File: src/rtl/lsu_master.sv
// Load/store unit memory master: accepts one M-stage access, issues it to memory, returns one response.
// Define LSU_LB_SIGNEXT_EN to sign-extend byte loads; zero-extension is the default.
module lsu_master #(
    parameter int TIMEOUT = 255
) (
    input  logic        clk,
    input  logic        reset,
    input  logic        req_valid,
    output logic        req_ready,
    input  logic        req_we,
    input  logic        req_byte,
    input  logic [31:0] req_addr,
    input  logic [31:0] req_wdata,
    input  logic [31:0] req_pc,
    output logic        resp_valid,
    output logic [31:0] resp_rdata,
    output logic        resp_err,
    output logic        mem_en,
    output logic        mem_we,
    output logic [3:0]  mem_be,
    output logic [31:0] mem_addr,
    output logic [31:0] mem_wdata,
    input  logic        mem_ack,
    input  logic [31:0] mem_rdata
);

    localparam int CntWidth = (TIMEOUT < 2) ? 1 : $clog2(TIMEOUT + 1);

    typedef enum logic [1:0] {
        IDLE  = 2'd0,
        ISSUE = 2'd1,
        RESP  = 2'd2
    } stateT;

    stateT               state;
    stateT               nextState;
    logic                weReg;
    logic                byteReg;
    logic [31:0]         addrReg;
    logic [31:0]         wdataReg;
    logic [31:0]         rdataReg;
    logic                errReg;
    logic [CntWidth-1:0] cycleCnt;
    logic                misaligned;
    logic                timeoutHit;
    logic [7:0]          laneByte;
    logic [31:0]         byteExt;

    // The PC travels with the request for tracing only; the datapath never needs it.
    logic unusedPc;
    assign unusedPc = ^req_pc;

    assign misaligned = !req_byte && (req_addr[1:0] != 2'b00);
    assign timeoutHit = (cycleCnt == CntWidth'(TIMEOUT - 1));

    always_ff @(posedge clk) begin
        if (!reset) begin
            state <= IDLE;
        end else begin
            state <= nextState;
        end
    end

    always_ff @(posedge clk) begin
        if (!reset) begin
            weReg    <= 1'b0;
            byteReg  <= 1'b0;
            addrReg  <= '0;
            wdataReg <= '0;
            rdataReg <= '0;
            errReg   <= 1'b0;
            cycleCnt <= '0;
        end else begin
            case (state)
                IDLE: begin
                    if (req_valid) begin
                        weReg    <= req_we;
                        byteReg  <= req_byte;
                        addrReg  <= req_addr;
                        wdataReg <= req_wdata;
                        rdataReg <= '0;
                        errReg   <= misaligned;
                        cycleCnt <= '0;
                    end
                end
                ISSUE: begin
                    // An ack landing on the timeout edge still counts as a clean completion.
                    if (mem_ack) begin
                        rdataReg <= mem_rdata;
                        errReg   <= 1'b0;
                    end else if (timeoutHit) begin
                        errReg <= 1'b1;
                    end else begin
                        cycleCnt <= cycleCnt + CntWidth'(1);
                    end
                end
                default: begin
                end
            endcase
        end
    end

    always_comb begin
        laneByte = 8'h00;
        case (addrReg[1:0])
            2'd0: laneByte = rdataReg[7:0];
            2'd1: laneByte = rdataReg[15:8];
            2'd2: laneByte = rdataReg[23:16];
            2'd3: laneByte = rdataReg[31:24];
            default: laneByte = 8'h00;
        endcase
    end

`ifdef LSU_LB_SIGNEXT_EN
    assign byteExt = {{24{laneByte[7]}}, laneByte};
`else
    assign byteExt = {24'h000000, laneByte};
`endif

    always_comb begin
        nextState  = state;
        req_ready  = 1'b0;
        resp_valid = 1'b0;
        resp_rdata = '0;
        resp_err   = 1'b0;
        mem_en     = 1'b0;
        mem_we     = 1'b0;
        mem_be     = 4'b0000;
        mem_addr   = '0;
        mem_wdata  = '0;
        case (state)
            IDLE: begin
                req_ready = 1'b1;
                if (req_valid) begin
                    nextState = misaligned ? RESP : ISSUE;
                end
            end
            ISSUE: begin
                mem_en    = 1'b1;
                mem_we    = weReg;
                mem_addr  = {addrReg[31:2], 2'b00};
                mem_be    = byteReg ? (4'b0001 << addrReg[1:0]) : 4'b1111;
                mem_wdata = byteReg ? {4{wdataReg[7:0]}} : wdataReg;
                if (mem_ack || timeoutHit) begin
                    nextState = RESP;
                end
            end
            RESP: begin
                resp_valid = 1'b1;
                resp_err   = errReg;
                if (!errReg && !weReg) begin
                    resp_rdata = byteReg ? byteExt : rdataReg;
                end
                nextState = IDLE;
            end
            default: begin
                nextState = IDLE;
            end
        endcase
    end

endmodule

File: config.mk
export PLATFORM = asap7
export DESIGN_NAME = lsu_master
export DESIGN_NICKNAME = d
export VERILOG_FILES = /design/src/rtl/lsu_master.sv
export SDC_FILE = /design/constraint.sdc
export NUM_CORES = 1
export LEC_CHECK = 0
export ABC_AREA = 1
export BUFFER_PORTS_ARGS = -buffer_cell BUFx2_ASAP7_75t_R
export CORE_MARGIN = 3
export CORE_UTILIZATION = 30
export CORNER = WC
export DETAILED_ROUTE_END_ITERATION = 6
export SLEW_MARGIN = 20
export SYNTH_ARGS = -nofsm -noshare
export SYNTH_HDL_FRONTEND = slang
export SYNTH_SLANG_ARGS = --single-unit
File: constraint.sdc
# times in ps, capacitances in fF
create_clock -name clk -period 400 [get_ports clk]
set_clock_uncertainty 5 [all_clocks]
set_input_delay 0 -clock clk [delete_from_list [all_inputs] [get_ports clk]]
set_output_delay 0 -clock clk [all_outputs]
set_load 3 [all_outputs]
* Word level (Yosys, flattened, before mapping)
Cells that the tools add are included.
** Operators by class
- Add/sub/neg operators :: 1
- Eq/ne operators :: 12
- Shifts and indexed selects :: 1
- Mux-type cells :: 29
- Reduce and logical (&&, ||, !) cells :: 15
** Operator list (number)
- two-way mux 32 bit :: 8
- case mux 32 bit (2 select lines) :: 1
- case mux 8 bit (4 select lines) :: 1
- two-way mux 8 bit :: 3
- case mux 8 bit (2 select lines) :: 1
- inequality test 2 bit (second input constant) :: 5
- adder 8 x 1 -> 8 bit (second input constant) :: 1
- == test 8 bit (second input constant) :: 1
- two-way mux 1 bit :: 8
- two-way mux 4 bit :: 2
- == test 2 bit (second input constant) :: 3
- two-way mux 2 bit :: 3
- AND reduction 3 bit :: 2
- == test 2 x 1 -> 1 bit (second input constant) :: 2
- logical NOT 2 bit :: 2
- case mux 2 bit (2 select lines) :: 1
- AND reduction 2 bit :: 2
- AND reduction 4 bit :: 1
- nonzero test 2 bit :: 2
- left shift 1 x 2 -> 4 bit (first input constant) :: 1
- logical NOT 1 bit :: 3
- inequality test 3 bit (second input constant) :: 1
- logical AND 1 bit :: 2
- case mux 1 bit (2 select lines) :: 1
- logical OR 1 bit :: 1
** Storage, ports and cells
- Bits in registers :: 109
- Bits of input ports :: 134
- Output and inout bits :: 105
- Logic and storage cells :: 66

* Longest topological paths before layout
Gate-level depths: netlist of run 1.
- Depth after elaboration :: 5
- Gate-level depth with buffers :: 8
- Gate-level depth less buffers :: 7

* Least setup slack after synthesis of run 1
OpenSTA, ideal clock, no wires.
- Path kind :: register -> register
- From :: reg cycleCnt[0]
- To :: reg cycleCnt[3]
- Setup time :: 10.9 ps
- Arrival :: 347.5 ps
- Data required time :: 384.1 ps
- Path slack :: 36.7 ps
- Stages on the path, launching flop included :: 8
- Buffers on the path :: 0
- Clock period less this slack :: 363.3 ps
- Cell sequence :: DFFHQNx1 INVx1 NOR2x1 NAND2x1 NOR2x1 AOI21x1 OR2x2 AOI21x1
** On the way
- Longest elaborated chain between the ends :: 4
- Elaborated cells on any way between the ends :: 7
- Classes of those cells :: add/sub (1); eq/ne (2); mux (3); reduce/logical (1)
** RTL lines
- start, declared :: line 43 : logic [CntWidth-1:0] cycleCnt;
- start signal, assigned :: line 94 : cycleCnt <= cycleCnt + CntWidth'(1);
- adder 8 x 1 -> 8 bit :: line 94
- two-way mux 8 bit :: line 91 : end else if (timeoutHit) begin
- two-way mux 8 bit :: line 88 : if (mem_ack) begin
- case mux 8 bit (2 select lines) :: line 74 : case (state)
Several ways; a longest one is shown, not always the timed one. The select of a mux whose other input is x is not followed.
A chain may end at the register's enable or synchronous reset.

* Final worst setup path of run 1
- From :: reg addrReg[1]
- To :: out resp_rdata[7]
** On the way
- Longest elaborated chain between the ends :: 5
- Elaborated cells on any way between the ends :: 8
- Classes of those cells :: eq/ne (3); mux (4); reduce/logical (1)
** RTL lines
- start, declared :: line 39 : logic [31:0] addrReg;
- start signal, assigned :: line 79 : addrReg <= req_addr;
- == test 2 bit (tied with other cells) :: line 105 : case (addrReg[1:0])
- case mux 8 bit (4 select lines) (*) :: line 105
- two-way mux 32 bit (*) :: line 152 : resp_rdata = byteReg ? byteExt : rdataReg;
- two-way mux 32 bit (*) :: line 151 : if (!errReg && !weReg) begin
- two-way mux 32 bit (*) :: line 131 : case (state)
- end, declared :: line 16 : output logic [31:0] resp_rdata,
Every way passes the cells marked *; elsewhere a longest branch is shown, timed or not.

==> flow_metrics.env, run 1 <==
export IMPL_outcome="finished with violations"
export IMPL_violations="negative setup slack"
export IMPL_worstSetupEndpointType="output pin"
export IMPL_tightest_slew_ps=223.3
export IMPL_finalHoldViolations=0
export IMPL_grt_max_degree=52
export IMPL_area_growth_pct=66.91
export IMPL_wirelength_mm=3.398
export IMPL_io_buffers=204
export IMPL_die_w_um=23.24
export IMPL_swShare_pct=32.32
export IMPL_wl_m4_um=361
export IMPL_drt_iter0_drc=154
export IMPL_p_per_area_mw_per_mm2=4843
export IMPL_period_needed_ps=443.0
export IMPL_m2_length_mm=1.169
export IMPL_min_path_type="in2reg"
export IMPL_cts_root_buffer="BUFx4"
export IMPL_async_reset_ff_share_pct=0
export IMPL_fmax_ghz=2.257
export IMPL_crit_fanout=5
export IMPL_seq_power_share_pct=41.3
export IMPL_avgRoutedWirePerCell_um=2.337
export IMPL_fp_dieH_um=23.24
export IMPL_ios=239
export IMPL_peakVddDrop_mv=1.484
export IMPL_path_class="reg2out"
export IMPL_cts_tree="built"
export IMPL_leakage_nw=2218
export IMPL_nNetsFinal=1459
export IMPL_clock_latency_ps=103
export IMPL_dieArea_um2=540.3
export IMPL_grt_overflow=0
export IMPL_setup_violations=122
export IMPL_crit_required_ps=395
export IMPL_start_util_pct=31.04
export IMPL_worst_slack_ps=-43.04
export IMPL_dr_wl_m3_mm=1.601
export IMPL_synth_area_leader_cell="DFFHQNx1"
export IMPL_vias=9061
export IMPL_switchingPower_w=0.0002331
export IMPL_antenna_left=0
export IMPL_ys_types=30
export IMPL_n_antenna_cell=0
export IMPL_maxCapViolCount=0
export IMPL_grt_pass1_vias=7875
export IMPL_placeableCoreArea_um2=287.5
export IMPL_synth_area_leaders="DFFHQNx1, NAND2x1, OA21x2"
export IMPL_fin_util_pct=51.80
export IMPL_grt_usage_pct=6.652
export IMPL_arrival_ps=438
export IMPL_synth_cells=761
export IMPL_clk_pin_slew_worst_paths_ps=51
export IMPL_rsz0062_at_grt="true"
export IMPL_rows=62
export IMPL_dp_slack_ps=-1.709
export IMPL_cts_made_buffers=9
export IMPL_yosys_cell_count_top_type="NAND2x1"
export IMPL_synth_area_um2=89.22
export IMPL_cts_htree_levels=3
export IMPL_drc=0
export IMPL_clockBufferDepth=2
export IMPL_yosys_area_top_type_share_pct=35.63
export IMPL_ys_top_cells_by_count="NAND2x1, DFFHQNx1, INVx1, OA21x2, BUFx2"
export IMPL_synth_ff_type="DFFHQNx1"
export IMPL_avgSynthCellArea_um2=0.1172
export IMPL_ys_warn_count=1
export IMPL_first_pass_iters=4
export IMPL_p_int_w=0.0004859
export IMPL_maxSlewHeadroom_pct=30.21
export IMPL_hpwlAfterDp_mm=2.132
export IMPL_start_kind="register"
export IMPL_drive_gt1_share_pct=64.74
export IMPL_synth_seq_cells=109
export IMPL_grt_pass1_wl_mm=4.443
export IMPL_cts_sinks=109
export IMPL_p_clk_share_pct=22.1
export IMPL_routed_via_density=6.232
export IMPL_period_share_pct=110.8
export IMPL_globalplace_congestion=0.5350
export IMPL_combPwrFrac_pct=36.6
export IMPL_ys_seq_area_share_pct=35.63
export IMPL_report_final_slew_viol_count=0
## worst max-delay path, stage by stage, from the launching register on
cell      delay, ps
DFFHQNx1         96
BUFx3            40
BUFx6f           29
NOR2x2           29
NAND2x1          27
AND4x1           45
OR2x2            30
INVx2            10
BUFx6f           26
## cells in the final DEF (no fill, tap or decap), types with 8 or more instances in the layout
master and count:
INVx1 72, NOR2x2 33, NOR2x1 19, OA21x2 77, BUFx6f 61, DFFHQNx1 107
BUFx12f 23, BUFx4 13, AND4x1 16, AND2x2 8, NAND2x1 102, NAND2x2 27
BUFx3 74, AND3x1 49, INVx2 11, OR2x2 9, BUFx2 471, AO21x1 42
AOI21x1 45, OA211x2 32
## logic make-up (layout without fill, tap and decap cells)
| family | count (synthesis) | count (layout) | share of synthesized area, % |
|---|---|---|---|
| flops | 109 | 109 | 35.63 |
| compound gates | 203 | 203 | 23.91 |
| other cells | 1 | 2 | 0.04903 |
| xor+xnor | 1 | 1 | 0.1798 |
| buf+inv | 175 | 741 | 12.57 |
| simple gates | 272 | 274 | 27.67 |
## area by class of cell
class	instances	area, um^2
multi-input cells	478	49.79
well taps	124	3.616
flip-flops and latches	109	31.83
fillers	1323	138.6
tie cells	2	0.08748
repair buffers	636	56.80
inverters	89	4.389
clock inverters	5	0.9623
clock buffers	11	1.429
## routing by layer
layer	vias up	share of wire [%]	global-route usage, %
M1	3563	-	-
M2	4782	34	13.17
M3	561	47	12.95
M4	155	11	3.104
M5	0	7.8	3.310
M6	0	0	0
M7	-	0	0
## repair_timing
item	4_1_cts	5_1_grt
pin swaps	5	23
setup buffers	35	13
resized for setup	207	123
hold buffers	220	121
hold endpoints to repair	104	85
gates cloned	12	12
endpoints found under the setup margin	148	179
## worst paths after layout
path	from	end	slack [ps]	depth (start not counted)
hold / removal	mem_rdata[22]	rdataReg[22]	3	6
setup / recovery	addrReg[1]	resp_rdata[7]	-43	8
hold reg to reg	cycleCnt[6]	cycleCnt[6]	76	1
setup reg to reg	state[0]	rdataReg[8]	-36	10
## stage by stage
stage / TNS (ps) / hold slack (ps) / power (W) / instances / area, um^2
CTS: -2740 / -35.46 / 0.0006769 / 1316 / 132.6
finish: -3276 / 3.279 / 0.0007212 / 1454 / 148.9
floorplan: 0 / 8.268 / 0.0004370 / 762 / 89.26
detailed placement: -5.551 / 37.41 / 0.0004641 / 1033 / 103.5
global route: -5570 / 0.1034 / 0.0007430 / 1454 / 148.9
global placement: 0 / 37.05 / 0.0004637 / 1033 / 103.5
## registers in the layout, indices dropped and copies added (netlist names)
register  count
errReg        1
byteReg       1
state         2
addrReg      32
wdataReg     32
cycleCnt      8
rdataReg     32
weReg         1
## power by group through the flow
stage	Combinational [W]	Clock, W	Sequential (W)
floorplan	0.000133	0	0.000304
global placement	0.000158	0	0.000306
detailed placement	0.000158	0	0.000306
CTS	0.000220	0.000161	0.000295
global route	0.000275	0.000169	0.000299
finish	0.000264	0.000159	0.000298
No activity file was read; power rests on OpenSTA's default activity.
==> inputs of run 2 (changes only) <==
--- a/config.mk
+++ b/config.mk
@@ -11,6 +11,7 @@
 export CORE_UTILIZATION = 30
 export CORNER = WC
 export DETAILED_ROUTE_END_ITERATION = 6
+export REMOVE_ABC_BUFFERS = 1
 export SLEW_MARGIN = 20
 export SYNTH_ARGS = -nofsm -noshare
 export SYNTH_HDL_FRONTEND = slang
==> flow_metrics.env, run 2 (synthesis gave the netlist of run 1 again) <==
export IMPL_cts_root_buffer="BUFx4"
export IMPL_rsz0062_at_grt="true"
export IMPL_reg2reg_slack_ps=-46
export IMPL_instances_no_fill=1453
export IMPL_vias=9133
export IMPL_outcome="finished with violations"
export IMPL_drive_gt1_share_pct=63.66
export IMPL_worst_slack_ps=-46.45
export IMPL_wirelength_mm=3.507
export IMPL_timing_rr_end="rdataReg[28]"
export IMPL_maxSlewHeadroom_pct=46.87
export IMPL_slowest_stage="DFFHQNx2"
export IMPL_p_per_area_mw_per_mm2=4963
export IMPL_min_path_type="in2reg"
export IMPL_grt_pass1_vias=7546
export IMPL_die_w_um=23.24
export IMPL_grt_usage_pct=6.562
export IMPL_final_common_cell="BUFx2"
export IMPL_grt_max_degree=52
export IMPL_period_needed_ps=446.4
export IMPL_rows=62
export IMPL_path_class="reg2reg"
export IMPL_crit_fanout=7
export IMPL_fmax_ghz=2.240
export IMPL_first_pass_iters=4
export IMPL_hold_end="rdataReg[0]"
export IMPL_max_stage_delay_ps=125
export IMPL_globalplace_congestion=0.5527
export IMPL_peakVddDrop_mv=2.159
export IMPL_antenna_left=0
export IMPL_avgRoutedWirePerCell_um=2.414
export IMPL_dr_wl_m3_mm=1.545
export IMPL_rr_worst_depth=8
export IMPL_crit_family="buffers and inverters"
export IMPL_fillers=1355
export IMPL_dp_slack_ps=0.4687
export IMPL_clockBufferDepth=2
export IMPL_clock_latency_ps=101
export IMPL_finalPower_w=0.0007350
export IMPL_drt_iter0_drc=153
export IMPL_startpoint="state[1]"
export IMPL_hp_start="mem_ack"
export IMPL_report_final_slew_viol_count=0
export IMPL_crit_required_ps=476
export IMPL_start_kind="register"
export IMPL_dieArea_um2=540.3
export IMPL_final_cell_mix="BUFx2, NAND2x1, DFFHQNx1"
export IMPL_start_util_pct=31.04
export IMPL_routed_via_density=6.286
export IMPL_cts_made_buffers=9
export IMPL_cts_htree_levels=3
export IMPL_area_growth_pct=65.99
export IMPL_nNetsFinal=1458
export IMPL_setup_violations=146
export IMPL_finalHoldViolations=0
export IMPL_maxCapViolCount=0
export IMPL_n_antenna_cell=0
export IMPL_m2_length_mm=1.260
export IMPL_grt_pass1_wl_mm=4.400
export IMPL_cts_tree="built"
export IMPL_worstSetupEndpointType="register"
export IMPL_tightest_slew_ps=170.0
export IMPL_path_buf_inv=4
export IMPL_path_cells="INVx8, NOR2x2, BUFx6f, BUFx6f, AOI21x1, BUFx3, AO21x1, AND3x1"
export IMPL_ios=239
export IMPL_reg_top3="addrReg (32), rdataReg (32), wdataReg (32)"
export IMPL_fp_dieH_um=23.24
export IMPL_violations="negative setup slack"
export IMPL_grt_overflow=0
export IMPL_leakage_nw=2190
export IMPL_period_share_pct=111.6
export IMPL_placeableCoreArea_um2=287.5
export IMPL_timing_rr_start="state[1]"
export IMPL_arrival_ps=523
export IMPL_io_buffers=204
export IMPL_hold_depth=4
export IMPL_hpwlAfterDp_mm=2.112
export IMPL_wl_m4_um=584
export IMPL_cts_sinks=109
export IMPL_cp_common_cell="BUFx6f"
export IMPL_placed_cells=1034
export IMPL_drc=0
export IMPL_clk_pin_slew_worst_paths_ps=49
-- run 2: changes by cell type in the layout (fill, tap and decap cells not counted), moves of 3 or more --
| cell | delta |
|---|---|
| NAND2x1 | +15 |
| BUFx2 | +15 |
| BUFx4f | +3 |
| BUFx3 | -18 |
| BUFx12f | -3 |
| NAND2x2 | -15 |
| BUFx6f | +4 |
-- run 2: repair_timing --
item                       CTS  global route
pin swaps                   10            23
resized for setup          181           114
cloned                       6            13
setup buffers               16            27
hold endpoints to repair   101            93
setup endpoints to repair  118           196
hold buffers               216           125
-- run 2: worst reg2reg max path, delay by kind of cell (launching register included) --
family | cells | stage delay (ps)
flops | 1 | 125
compound gates | 2 | 89
buf+inv | 4 | 144
simple gates | 2 | 64
-- run 2: metal layers --
metal	up-vias	global-route usage, %	part of all wire [%]
M1	3560	-	-
M2	4855	14.51	36
M3	648	11.04	44
M4	70	5.315	17
M5	0	1.525	3.3
M6	0	0	0
M7	-	0	0
-- run 2: where the power goes --
| part | internal [W] | switching (W) |
|---|---|---|
| clock | 0.0000801 | 0.0000962 |
| sequential | 0.000282 | 0.0000160 |
| combinational | 0.000139 | 0.000119 |
| total | 0.000501 | 0.000231 |
-- run 2: metrics by stage --
step	cell area, um^2	hold WS [ps]	utilization, %	setup TNS, ps
after detailed placement	103.6	37.03	36.03	0
after global placement	103.6	36.93	36.03	0
after global routing	148.1	1.257	51.52	-5572
after CTS	130.0	-32.56	45.22	-2450
final	148.1	6.545	51.52	-3568
after floorplan	82.23	-1.118	-	-37354
-- run 2: worst max-delay path by stage --
stage	endpoint	slack [ps]	cells past startpoint
6_report	rdataReg[28]	-46	8
5_1_grt	resp_rdata[3]	-61	7
4_1_cts	resp_rdata[4]	-44	7
3_5_place_dp	addrReg[16]	0.5	6
3_3_place_gp	cycleCnt[5]	6	7
2_1_floorplan	rdataReg[0]	-339	6
-- run 2: layout make-up --
class	instances	area, um^2	area share (%)
multi-input combinational	477	48.89	33.01
sequential	109	31.83	21.49
tie	2	0.08748	0.05907
tap	124	3.616	2.442
inverter	89	4.389	2.963
timing repair inverter	1	0.1458	0.09845
clock inverter	4	1.123	0.7581
clock buffer	12	1.866	1.260
timing repair buffer	635	56.15	37.91
